===== src/rtl/pipe_ctrl.sv =====
// Pipeline control carrier and hazard unit: carries decoded control ID->EX->MEM->WB, one cycle per boundary.
// Holds PC and IF/ID for one cycle on a load-use hazard and flushes two slots on a taken branch/jump.
module pipe_ctrl (
  input  logic       clk,
  input  logic       rst,
  input  logic       id_valid,
  input  logic [4:0] id_rs,
  input  logic [4:0] id_rt,
  input  logic [4:0] id_rd,
  input  logic       id_RegDst,
  input  logic       id_ALUSrc,
  input  logic       id_MemtoReg,
  input  logic       id_RegWrite,
  input  logic       id_MemRead,
  input  logic       id_MemWrite,
  input  logic       id_Branch,
  input  logic       id_Jump,
  input  logic [1:0] id_ALUOp,
  input  logic       ex_zero,
  output logic       pc_write,
  output logic       ifid_write,
  output logic       ifid_flush,
  output logic [1:0] pc_src,
  output logic       ex_ALUSrc,
  output logic [1:0] ex_ALUOp,
  output logic [4:0] ex_wreg,
  output logic [1:0] fwd_a,
  output logic [1:0] fwd_b,
  output logic       mem_MemRead,
  output logic       mem_MemWrite,
  output logic [4:0] mem_wreg,
  output logic       wb_RegWrite,
  output logic       wb_MemtoReg,
  output logic [4:0] wb_wreg
);

  typedef struct packed {
    logic       alu_src;
    logic [1:0] alu_op;
    logic       reg_write;
    logic       mem_to_reg;
    logic       mem_read;
    logic       mem_write;
    logic       branch;
    logic       jump;
    logic [4:0] rs;
    logic [4:0] rt;
    logic [4:0] wreg;
  } idex_t;

  typedef struct packed {
    logic       reg_write;
    logic       mem_to_reg;
    logic       mem_read;
    logic       mem_write;
    logic [4:0] wreg;
  } exmem_t;

  typedef struct packed {
    logic       reg_write;
    logic       mem_to_reg;
    logic [4:0] wreg;
  } memwb_t;

  idex_t  idex_d, idex_q;
  exmem_t exmem_d, exmem_q;
  memwb_t memwb_d, memwb_q;
  logic   stall, taken;

  // MEM result is newer than WB, so it wins; $0 never forwards.
  function automatic logic [1:0] fwd_sel(input logic [4:0] src, input exmem_t m, input memwb_t w);
    if (m.reg_write && (m.wreg != 5'd0) && (m.wreg == src))
      return 2'b10;
    else if (w.reg_write && (w.wreg != 5'd0) && (w.wreg == src))
      return 2'b01;
    else
      return 2'b00;
  endfunction

  always_comb begin
    stall = id_valid & idex_q.mem_read & (idex_q.wreg != 5'd0) &
            ((idex_q.wreg == id_rs) | (idex_q.wreg == id_rt));
    taken = idex_q.jump | (idex_q.branch & ex_zero);

    pc_src = 2'b00;
    if (idex_q.jump)
      pc_src = 2'b10;
    else if (idex_q.branch & ex_zero)
      pc_src = 2'b01;

    pc_write   = ~stall | taken;
    ifid_write = ~stall | taken;
    ifid_flush = taken;

    idex_d = '0;
    if (id_valid && !stall && !taken) begin
      idex_d.alu_src    = id_ALUSrc;
      idex_d.alu_op     = id_ALUOp;
      idex_d.reg_write  = id_RegWrite;
      // Non-writing instructions carry no destination, masking decoder don't-cares.
      idex_d.mem_to_reg = id_RegWrite & id_MemtoReg;
      idex_d.mem_read   = id_MemRead;
      idex_d.mem_write  = id_MemWrite;
      idex_d.branch     = id_Branch;
      idex_d.jump       = id_Jump;
      idex_d.rs         = id_rs;
      idex_d.rt         = id_rt;
      idex_d.wreg       = id_RegWrite ? (id_RegDst ? id_rd : id_rt) : 5'd0;
    end

    exmem_d.reg_write  = idex_q.reg_write;
    exmem_d.mem_to_reg = idex_q.mem_to_reg;
    exmem_d.mem_read   = idex_q.mem_read;
    exmem_d.mem_write  = idex_q.mem_write;
    exmem_d.wreg       = idex_q.wreg;

    memwb_d.reg_write  = exmem_q.reg_write;
    memwb_d.mem_to_reg = exmem_q.mem_to_reg;
    memwb_d.wreg       = exmem_q.wreg;

    fwd_a = fwd_sel(idex_q.rs, exmem_q, memwb_q);
    fwd_b = fwd_sel(idex_q.rt, exmem_q, memwb_q);
  end

  always_ff @(posedge clk) begin
    if (rst) begin
      idex_q  <= '0;
      exmem_q <= '0;
      memwb_q <= '0;
    end else begin
      idex_q  <= idex_d;
      exmem_q <= exmem_d;
      memwb_q <= memwb_d;
    end
  end

  assign ex_ALUSrc    = idex_q.alu_src;
  assign ex_ALUOp     = idex_q.alu_op;
  assign ex_wreg      = idex_q.wreg;
  assign mem_MemRead  = exmem_q.mem_read;
  assign mem_MemWrite = exmem_q.mem_write;
  assign mem_wreg     = exmem_q.wreg;
  assign wb_RegWrite  = memwb_q.reg_write;
  assign wb_MemtoReg  = memwb_q.mem_to_reg;
  assign wb_wreg      = memwb_q.wreg;

endmodule

===== config.mk =====
export PLATFORM = asap7
export DESIGN_NAME = pipe_ctrl
export DESIGN_NICKNAME = d
export VERILOG_FILES = /design/src/rtl/pipe_ctrl.sv
export SDC_FILE = /design/constraint.sdc
export NUM_CORES = 1
export LEC_CHECK = 0
export ABC_AREA = 1
export BUFFER_PORTS_ARGS = -buffer_cell BUFx2_ASAP7_75t_R
export CAP_MARGIN = 5
export CORE_MARGIN = 1
export CORE_UTILIZATION = 55
export CORNER = TC
export DETAILED_ROUTE_END_ITERATION = 16
export HOLD_SLACK_MARGIN = 12.0
export PLACE_DENSITY = 0.84
export SLEW_MARGIN = 20
export SYNTH_ARGS = -nofsm -noshare
export SYNTH_HDL_FRONTEND = slang
export SYNTH_SLANG_ARGS = --single-unit

===== constraint.sdc =====
# times in ps, capacitances in fF
create_clock -name clk -period 690 [get_ports clk]
set_input_delay 138 -clock clk [delete_from_list [all_inputs] [get_ports clk]]
set_output_delay 138 -clock clk [all_outputs]
set_load 0.5 [all_outputs]

Word-level counts from Yosys, hierarchy flattened:

Cells that the tools add are included.

* input bits: 29
* bits in read-only memories: 0
* bits in writable memories: 0
* memories kept: 0
* flip-flop bits (word level): 40
* bits in latches: 0

* muxes and demuxes: 7
* add/subtract/negate cells: 0
* shift-type cells: 0
* divide/modulo/power cells: 0
* reduce and logical (&&, ||, !) cells: 15
* bitwise operators: 11
* order comparisons: 0
* $mul: 0
* eq/ne operators: 6

Operator list (count)
* equality test 5 bit: 6
* nonzero test 5 bit: 3
* logical AND 1 bit: 8
* 2-to-1 mux 2 bit: 3
* AND 1 bit: 5
* 2-to-1 mux 5 bit: 1
* 2-to-1 mux 1 bit: 3
* inverter 1 bit: 3
* bitwise OR 1 bit: 3
* OR reduction 3 bit: 1
* zero test 1 bit: 2
* OR reduction 2 bit: 1

Longest topological paths before layout:

Gate-level depths: netlist (run 1).

* word-level depth: 8
* gate-level depth with buffers: 8
* mapped depth without buffers: 7

Least setup slack after synthesis (run 1):

Ideal clock, no wire load.

* kind: input to output
* start point: in id_rt[3]
* end point: out pc_write
* arrival time: 319.1 ps
* data required time: 552.0 ps
* setup slack: 232.9 ps
* stages: 8
* buffers on the path: 2
* cells stage by stage: XNOR2x2 > NOR2x1 > INVx2 > NOR2x1 > OAI21x1 > BUFx6f > OR2x4 > BUFx2

* word-level cells in the longest chain between the ends: 5

Ends and longest elaborated chain
* start: declaration: RTL line 8 `input logic [4:0] id_rt,`
* equality test 5 bit: RTL line 82 `((idex_q.wreg == id_rs) | (idex_q.wreg == id_rt));`
* bitwise OR 1 bit: RTL line 82
* AND 1 bit: RTL line 81 `stall = id_valid & idex_q.mem_read & (idex_q.wreg != 5'd0) &`
* inverter 1 bit
* bitwise OR 1 bit
* end: declaration: RTL line 20 `output logic pc_write,`

No other way between the ends.

Final worst setup path (run 1):

* start point: in id_rt[3]
* end point: out pc_write

* word-level cells in the longest chain between the ends: 5

Ends and longest elaborated chain
* equality test 5 bit: RTL line 82
* bitwise OR 1 bit: RTL line 82
* AND 1 bit: RTL line 81
* inverter 1 bit: RTL line 91 `pc_write = ~stall | taken;`
* bitwise OR 1 bit: RTL line 91

No other way between the ends.

==> results.json, run 1 <==
{
  "fin_tns_setup_ps": 0,
  "worstPathArrival_ps": 364,
  "postCtsSetupBuffers": 0,
  "vias": 1572,
  "place_area_um2": 31.5,
  "netlist_area_um2": 27.3,
  "min_from": "exmem_q[7]$_SDFF_PP0_",
  "remaining_drc_errors": 0,
  "yosys.cell_count.top_type": "DFFHQNx1",
  "htreeDepth": 2,
  "cp.required_ps": 552,
  "wl_um": 409,
  "timing.rr.start": "ex_wreg[0]$_SDFF_PP0_",
  "core-area_um2": 47.0,
  "avgViaCountPerCell": 5.24,
  "ys_types": 25,
  "die_w_um": 9.04,
  "clkPwrFrac_pct": 29.4,
  "whs_endpoint": "wb_MemtoReg$_SDFF_PP0_",
  "pwr_density_cell_nw_per_um2": 3930,
  "p_leak_nw": 28.5,
  "worstSetupEndpointType": "output pin",
  "setup_viol": 0,
  "die_h_um": 9.04,
  "yosysTopAreaCell": "DFFHQNx1",
  "r2r_cells": 6,
  "grt_max_degree": 20,
  "register_area_um2": 11.7,
  "rsz0062_at_grt": "false",
  "min_path_type": "reg2reg",
  "diodes": 0,
  "cts_buffers": 5,
  "worstSetupStartpointType": "input pin",
  "clk_pin_slew_ps": 35,
  "slew_headroom_pct": 55.3,
  "regToRegEndpoint": "ex_wreg[3]$_SDFF_PP0_",
  "yosys-top-cells-count": "DFFHQNx1, INVx1, NOR2x1",
  "wire_per_inst_um": 1.36,
  "path_cells": "BUFx2 > XNOR2x2 > NOR2x1 > INVx2 > NOR2x1 > OAI21x1 > OR2x4 > BUFx2",
  "grt_pass1_wl_um": 694,
  "root_buffer": "BUFx2",
  "syn2layout_area_growth_pct": 18.3,
  "antenna_left": 0,
  "power.switching_mw": 0.0305,
  "multiInputGateArea_um2": 12.6,
  "ir_drop_v": 0.000860,
  "cpPeakStageDelay_ps": 69,
  "ys_seq_area_share_pct": 42.8,
  "cts_tree": "done",
  "hold_buffers": 0,
  "dieArea_um2": 81.7,
  "critPathSlowestCell": "OAI21x1",
  "finClkSkew_ps": 4.04,
  "power_frac_comb_pct": 13.7,
  "fmax_mhz": 1990,
  "drv_slew": 0,
  "numPortBuffers": 59,
  "fillers": 265,
  "rows": 25,
  "seqPwrFrac_pct": 57.0,
  "worst_pin_slew_ps": 143,
  "fin_area_um2": 32.2,
  "routabilityCongestion": 0.524,
  "initial_core_util_pct": 58.0,
  "first_pass_iters": 2,
  "num-nets-final": 278,
  "pin_count": 60,
  "synthArstFlopShare_pct": 0,
  "first_global_vias": 1668,
  "r2r_setup_slack_ps": 398,
  "intPower_mw": 0.0962,
  "cap_violations": 0,
  "dp.final_hpwl_um": 351,
  "synth_cells": 202,
  "cts_sinks": 40,
  "crit_fanout": 19,
  "crit_type": "in2out",
  "postSynthAreaPerCell_um2": 0.135,
  "status": "complete, no violations",
  "synth-seq-cells": 40,
  "clock_latency_ps": 53,
  "swShare_pct": 24.0,
  "period_share_pct": 72.8,
  "hold_depth": 1,
  "synthesis.nets": 231,
  "drive_gt1_share_pct": 47.2,
  "fin_crit_ps": 502,
  "grt_usage_pct": 6.99,
  "power.total_mw": 0.127,
  "drt-initial-drc-count": 31,
  "hold_viol_final": 0,
  "synth_top_area_share_pct": 42.8,
  "synthFlopType": "DFFHQNx1",
  "ys_top_cells_by_area": "DFFHQNx1, XNOR2x2, NOR2x1",
  "overflow": 0,
  "clockBufferDepth": 2,
  "ys.warnings.count": 1,
  "post_cts_resize_count": 0
}
## power groups by stage
stage,clock network [mW],logic [mW],registers (mW)
global route,0.0398,0.0181,0.0723
global placement,0,0.0172,0.0752
detailed placement,0,0.0174,0.0752
finish,0.0372,0.0173,0.0721
CTS,0.0376,0.0174,0.0722
floorplan,0,0.0130,0.0750
## sequential cells by signal (all words and copies together) (netlist names)
name and flops:
ex_ALUOp 2, ex_ALUSrc 1, ex_wreg 5, exmem_d 4, exmem_q 2, idex_q 12
mem_MemRead 1, mem_MemWrite 1, mem_wreg 5, wb_MemtoReg 1, wb_RegWrite 1, wb_wreg 5
## layer usage
layer / up-vias / global-route usage [%] / routed length (um)
M7: - / 0 / 0
M6: 0 / 0 / 0
M5: 0 / 4.47 / 34
M4: 37 / 3.54 / 41
M3: 80 / 14.6 / 203
M2: 761 / 11.7 / 130
M1: 694 / - / -
## placed cells by master (no fill, tap or decap)
| master | instances |
|---|---|
| OR3x1 | 1 |
| NAND2x1 | 4 |
| NOR2x1 | 26 |
| AO21x1 | 2 |
| AND3x1 | 14 |
| AND2x2 | 7 |
| AOI21x1 | 6 |
| AND5x1 | 1 |
| XOR2x2 | 12 |
| BUFx10 | 1 |
| INVx1 | 31 |
| OR4x1 | 1 |
| BUFx2 | 65 |
| INVx2 | 2 |
| OR2x4 | 1 |
| XNOR2x2 | 18 |
| OAI21x1 | 1 |
| DFFHQNx1 | 40 |
| AND3x2 | 9 |
| NAND3x1 | 1 |
| AO21x2 | 1 |
| NAND3x2 | 1 |
| INVx3 | 1 |
| AND4x1 | 3 |
| NOR3x1 | 1 |
## layout make-up
type | instances | area share (%)
clock buffer | 7 | 1.99
clock inverter | 1 | 0.226
inverter | 33 | 4.57
multi-input combinational | 110 | 39.2
sequential | 40 | 36.2
tap | 50 | 4.52
timing repair buffer | 59 | 13.3
## through the flow
| step | worst slack (ps) | cells | hold WS (ps) | utilization [%] |
|---|---|---|---|---|
| 2_1_floorplan | 233 | 202 | 48.7 | - |
| 3_3_place_gp | 187 | 292 | 48.9 | 67.0 |
| 3_5_place_dp | 187 | 292 | 49.3 | 67.0 |
| 4_1_cts | 187 | 300 | 45.4 | 68.6 |
| 5_1_grt | 177 | 300 | 45.8 | 68.6 |
| 6_report | 188 | 300 | 45.6 | 68.6 |
## worst max-delay path by stage
stage	from	endpoint	slack, ps	depth (start not counted)
after detailed placement	id_rt[3]	pc_write	187	8
after global routing	id_rt[3]	ifid_write	177	8
after global placement	id_rt[3]	ifid_write	187	8
final	id_rt[3]	pc_write	188	8
after CTS	id_rt[3]	pc_write	187	8
after floorplan	id_rt[3]	pc_write	233	8
## cell families (layout without fill, tap and decap cells)
group / Yosys count / count (layout) / synth area share, %
AND/OR/NAND/NOR: 70 / 70 / 24.7
buffers and inverters: 52 / 100 / 10.9
flip-flops: 40 / 40 / 42.8
XOR/XNOR: 30 / 30 / 17.7
AO/OA/AOI/OAI: 10 / 10 / 4.01
## critical path, delay by kind of cell
| kind | cells | cell delay [ps] |
|---|---|---|
| buffers and inverters | 3 | 46 |
| AND/OR/NAND/NOR | 3 | 79 |
| XOR/XNOR | 1 | 30 |
| AO/OA/AOI/OAI | 1 | 69 |
Note: power is estimated with default switching activity, not from simulation.
==> run 2: changes to the inputs <==
--- a/config.mk
+++ b/config.mk
@@ -9,11 +9,11 @@
 export BUFFER_PORTS_ARGS = -buffer_cell BUFx2_ASAP7_75t_R
 export CAP_MARGIN = 5
 export CORE_MARGIN = 1
-export CORE_UTILIZATION = 55
+export CORE_UTILIZATION = 48
 export CORNER = TC
 export DETAILED_ROUTE_END_ITERATION = 16
 export HOLD_SLACK_MARGIN = 12.0
-export PLACE_DENSITY = 0.84
+export PLACE_DENSITY = 0.78
 export SLEW_MARGIN = 20
 export SYNTH_ARGS = -nofsm -noshare
 export SYNTH_HDL_FRONTEND = slang
==> constraint.sdc (replaced) <==
# times in ps, capacitances in fF
create_clock -name clk -period 450 [get_ports clk]
set_input_delay 90 -clock clk [delete_from_list [all_inputs] [get_ports clk]]
set_output_delay 90 -clock clk [all_outputs]
set_load 0.5 [all_outputs]
==> results.json, run 2 (same netlist as run 1, synthesis figures left out) <==
{
  "routabilityCongestion": 0.491,
  "cts_buffers": 5,
  "avgViaCountPerCell": 5.13,
  "fin_tns_setup_ps": 0,
  "p_leak_nw": 29.2,
  "first_pass_iters": 4,
  "wl_um": 396,
  "worstSetupStartpointType": "flop",
  "top_register": "idex_q",
  "wire_per_inst_um": 1.30,
  "pin_count": 60,
  "cp.required_ps": 360,
  "timing.rr.start": "ex_wreg[0]$_SDFF_PP0_",
  "crit_top_cell": "NOR2x1",
  "grt_usage_pct": 6.00,
  "cap_violations": 0,
  "dp.final_hpwl_um": 337,
  "slew_headroom_pct": 56.9,
  "overflow": 0,
  "clock_latency_ps": 53,
  "post_cts_resize_count": 0,
  "vias": 1564,
  "root_buffer": "BUFx2",
  "hold_viol_final": 0,
  "period_share_pct": 81.3,
  "hold_buffers": 0,
  "remaining_drc_errors": 0,
  "die_h_um": 9.53,
  "fillers": 292,
  "grt_pass1_wl_um": 677,
  "core-area_um2": 54.7,
  "crit_path_start": "ex_wreg[3]$_SDFF_PP0_",
  "grt_max_degree": 19,
  "register_area_um2": 11.7,
  "finClkSkew_ps": 4.80,
  "worst_pin_slew_ps": 138,
  "num-nets-final": 279,
  "clk_pin_slew_ps": 36,
  "largest_register_ffs": 12,
  "die_w_um": 9.53,
  "diodes": 0,
  "drive_gt1_share_pct": 47.4,
  "first_global_vias": 1645,
  "rsz0062_at_grt": "false",
  "critPathSlowestCell": "DFFHQNx1",
  "htreeDepth": 2,
  "worstSetupEndpointType": "output pin",
  "pwr_density_cell_nw_per_um2": 6420,
  "final_cell_mix": "BUFx2, DFFHQNx1, INVx1",
  "numPortBuffers": 59,
  "rows": 27,
  "min_path_type": "reg2reg",
  "cts_sinks": 40,
  "syn2layout_area_growth_pct": 20.1,
  "layout_commonest_cell": "BUFx2",
  "cpPeakStageDelay_ps": 79,
  "multiInputGateArea_um2": 12.6,
  "dieArea_um2": 90.9,
  "status": "complete, no violations",
  "initial_core_util_pct": 49.8,
  "min_from": "exmem_q[7]$_SDFF_PP0_",
  "stdcell_count": 305,
  "drv_slew": 0,
  "cts_tree": "done",
  "drt-initial-drc-count": 18,
  "crit_type": "reg2out",
  "ir_drop_v": 0.00184,
  "crit_fanout": 5,
  "fin_crit_ps": 366,
  "worstPathArrival_ps": 276,
  "postCtsSetupBuffers": 0,
  "fmax_mhz": 2730,
  "path_cells": "XNOR2x2 > NOR2x1 > INVx2 > NOR2x1 > OAI21x1 > OR2x4 > BUFx2",
  "clockBufferDepth": 2,
  "setup_viol": 0,
  "antenna_left": 0,
  "place_inst": 297
}
-- run 2: worst paths after layout --
kind / end / slack (ps) / depth (start not counted)
max reg2reg: ex_wreg[3]$_SDFF_PP0_ / 184 / 7
max: pc_write / 84 / 7
min: wb_MemtoReg$_SDFF_PP0_ / 45 / 1
min reg2reg: wb_MemtoReg$_SDFF_PP0_ / 45 / 1
-- run 2: area by class of cell --
| class | count | share of cell area (%) |
|---|---|---|
| repair buffers | 60 | 13.4 |
| well taps | 54 | 4.81 |
| multi-input cells | 110 | 38.6 |
| clock buffers | 8 | 3.03 |
| inverters | 33 | 4.50 |
| flip-flops and latches | 40 | 35.7 |
-- run 2: where the power goes --
group / leakage [nW] / switching, mW / internal, mW
registers: 8.86 / 0.00270 / 0.108
logic: 19.0 / 0.0105 / 0.0159
clock network: 1.26 / 0.0337 / 0.0395
-- run 2: worst max-delay path, delay by kind of cell (launching register included) --
| kind | cells | cell delay [ps] |
|---|---|---|
| buf+inv | 2 | 27 |
| compound gates | 1 | 12 |
| xor+xnor | 1 | 45 |
| simple gates | 3 | 58 |
| flops | 1 | 79 |
-- run 2: routing by layer --
metal	routed length (um)	vias up	global-route usage, %
M7	0	-	0
M6	0	0	0
M5	36	0	4.13
M4	40	40	3.22
M3	184	79	11.8
M2	134	749	10.4
M1	-	696	-
-- run 2: stage by stage --
stage               util, %  cell area, um^2  power [mW]  setup slack (ps)  hold slack [ps]
CTS                    59.8             32.7       0.211              81.0             44.7
global route           59.8             32.7       0.216              73.5             41.9
finish                 59.8             32.7       0.210              84.2             44.5
floorplan                 -             27.3       0.135              88.9             48.7
detailed placement     58.0             31.7       0.142               115             49.3
global placement       58.0             31.7       0.142               117             48.8
==> run 3: changes to the inputs <==
==> constraint.sdc (replaced) <==
# times in ps, capacitances in fF
create_clock -name clk -period 320 [get_ports clk]
set_input_delay 64 -clock clk [delete_from_list [all_inputs] [get_ports clk]]
set_output_delay 64 -clock clk [all_outputs]
set_load 0.5 [all_outputs]
==> results.json, run 3 (same netlist as run 1, synthesis figures left out) <==
{
  "status": "finished, violations left",
  "violations": "negative setup slack",
  "overflow": 0,
  "worst_pin_slew_ps": 71.1,
  "critPathSlowestCell": "DFFHQNx1",
  "worstSetupStartpointType": "flop",
  "p_leak_nw": 32.0,
  "worstPathArrival_ps": 263,
  "cp.required_ps": 256,
  "fin_tns_setup_ps": -13.3,
  "grt_use_m3_pct": 12.8,
  "finClkSkew_ps": 5.35,
  "regToRegEndpoint": "exmem_d[7]$_SDFF_PP0_",
  "num-nets-final": 291,
  "crit_fanout": 5,
  "whs_endpoint": "ex_ALUOp[0]$_SDFF_PP0_",
  "hold_viol_final": 0,
  "cp_num_buf_inv": 2,
  "first_pass_iters": 2,
  "worstSetupEndpointType": "output pin",
  "critPathTopFamily": "flip-flops",
  "pre_cts_ws_ps": 38.3,
  "initial_core_util_pct": 49.8,
  "die_w_um": 9.53,
  "clockBufferDepth": 2,
  "r2r_setup_slack_ps": 56,
  "cts_sinks": 40,
  "pin_count": 60,
  "grt_pass1_wl_um": 709,
  "hold_buffers": 0,
  "fmax_mhz": 3060,
  "setup_viol": 2,
  "wire_per_inst_um": 1.32,
  "period_share_pct": 102,
  "crit_type": "reg2out",
  "register_area_um2": 11.7,
  "m4_usage_pct": 2.85,
  "multiInputGateArea_um2": 12.7,
  "core-area_um2": 54.7,
  "min_from": "id_ALUOp[0]",
  "routabilityCongestion": 0.484,
  "rows": 27,
  "rsz0062_at_grt": "true",
  "htreeDepth": 2,
  "cpPeakStageDelay_ps": 75,
  "timing.rr.start": "ex_wreg[1]$_SDFF_PP0_",
  "cts_tree": "done",
  "cts_buffers": 5,
  "clock_latency_ps": 54,
  "top_usage_layer": "M3",
  "slew_headroom_pct": 77.8,
  "dieArea_um2": 90.9,
  "fin_area_um2": 34.0,
  "place_area_um2": 31.9,
  "remaining_drc_errors": 0,
  "drt-initial-drc-count": 26,
  "dp.final_hpwl_um": 350,
  "r2r_cells": 7,
  "vias": 1631,
  "layout_commonest_cell": "BUFx2",
  "grt_max_degree": 19,
  "fillers": 282,
  "antenna_left": 0,
  "min_path_type": "in2reg",
  "first_global_vias": 1692,
  "root_buffer": "BUFx2",
  "pwr_density_cell_nw_per_um2": 8960,
  "crit_top_cell": "NOR2x1",
  "numPortBuffers": 59,
  "grt_usage_pct": 6.26,
  "diodes": 0,
  "power.total_mw": 0.305,
  "drive_gt1_share_pct": 50.2,
  "finalWorstSetupSlack_ps": -6.70,
  "path_cells": "XNOR2x2 > NOR2x1 > INVx2 > NOR2x1 > OAI21x1 > OR2x6 > BUFx3",
  "drv_slew": 0,
  "ir_drop_v": 0.00221,
  "fin_crit_ps": 327,
  "largest_register_ffs": 12,
  "final_cell_mix": "BUFx2, DFFHQNx1, INVx1",
  "avgViaCountPerCell": 5.15,
  "clk_pin_slew_ps": 38,
  "cap_violations": 0,
  "hold_depth": 2,
  "syn2layout_area_growth_pct": 24.7,
  "top_register": "idex_q",
  "fin_util_pct": 62.1,
  "die_h_um": 9.53,
  "wl_um": 420,
  "m2_usage_pct": 11.1
}
==> run 3: changes by cell type in the layout (fill, tap and decap cells not counted) <==
cell / before / now
BUFx3: 1 / 17
INVx3: 0 / 1
BUFx2: 65 / 60
BUFx10: 0 / 1
OR2x4: 1 / 0
BUFx4f: 1 / 0
DFFHQNx2: 0 / 1
DFFHQNx1: 40 / 39
OR2x6: 0 / 1
==> run 3: worst max-delay path by stage <==
| stage | from | end | slack, ps | cells past startpoint |
|---|---|---|---|---|
| 2_1_floorplan | ex_wreg[3]$_SDFF_PP0_ | pc_write | 0.5 | 8 |
| 3_3_place_gp | id_rt[3] | pc_write | 40 | 8 |
| 3_5_place_dp | id_rt[3] | pc_write | 38 | 8 |
| 4_1_cts | ex_wreg[1]$_SDFF_PP0_ | pc_write | -8 | 7 |
| 5_1_grt | ex_wreg[1]$_SDFF_PP0_ | pc_write | -16 | 7 |
| 6_report | ex_wreg[1]$_SDFF_PP0_ | pc_write | -7 | 7 |
==> run 3: timing repair <==
action	in CTS	in global routing
setup endpoints to repair	4	6
pin swaps	13	0
resized for setup	5	1
setup buffers	9	1
==> run 3: per-layer routing <==
layer | up-vias | part of all wire (%) | routed length [um]
M6 | 0 | 0 | 0
M3 | 86 | 49 | 204
M5 | 0 | 8.6 | 36
M4 | 38 | 8.8 | 37
M2 | 787 | 34 | 142
M7 | - | 0 | 0
M1 | 720 | - | -
==> run 3: area by class of cell <==
| cell class | instances | area share, % |
|---|---|---|
| Timing Repair Buffer | 72 | 16.2 |
| Inverter | 33 | 4.33 |
| Clock inverter | 1 | 0.215 |
| Tap cell | 54 | 4.63 |
| Clock buffer | 7 | 2.96 |
| Multi-Input combinational cell | 110 | 37.3 |
| Sequential cell | 40 | 34.4 |
==> run 3: where the power goes <==
| group | switching (mW) | internal (mW) | leakage, nW | total (mW) |
|---|---|---|---|---|
| clock network | 0.0491 | 0.0612 | 1.44 | 0.110 |
| registers | 0.00354 | 0.152 | 8.92 | 0.155 |
| logic | 0.0154 | 0.0236 | 21.6 | 0.0391 |
| total | 0.0681 | 0.236 | 32.0 | 0.305 |
==> run 3: metrics by stage <==
step	instances	hold WS (ps)
floorplan	202	48.7
global placement	299	48.9
detailed placement	299	49.2
CTS	316	17.3
global route	317	15.1
finish	317	18.9
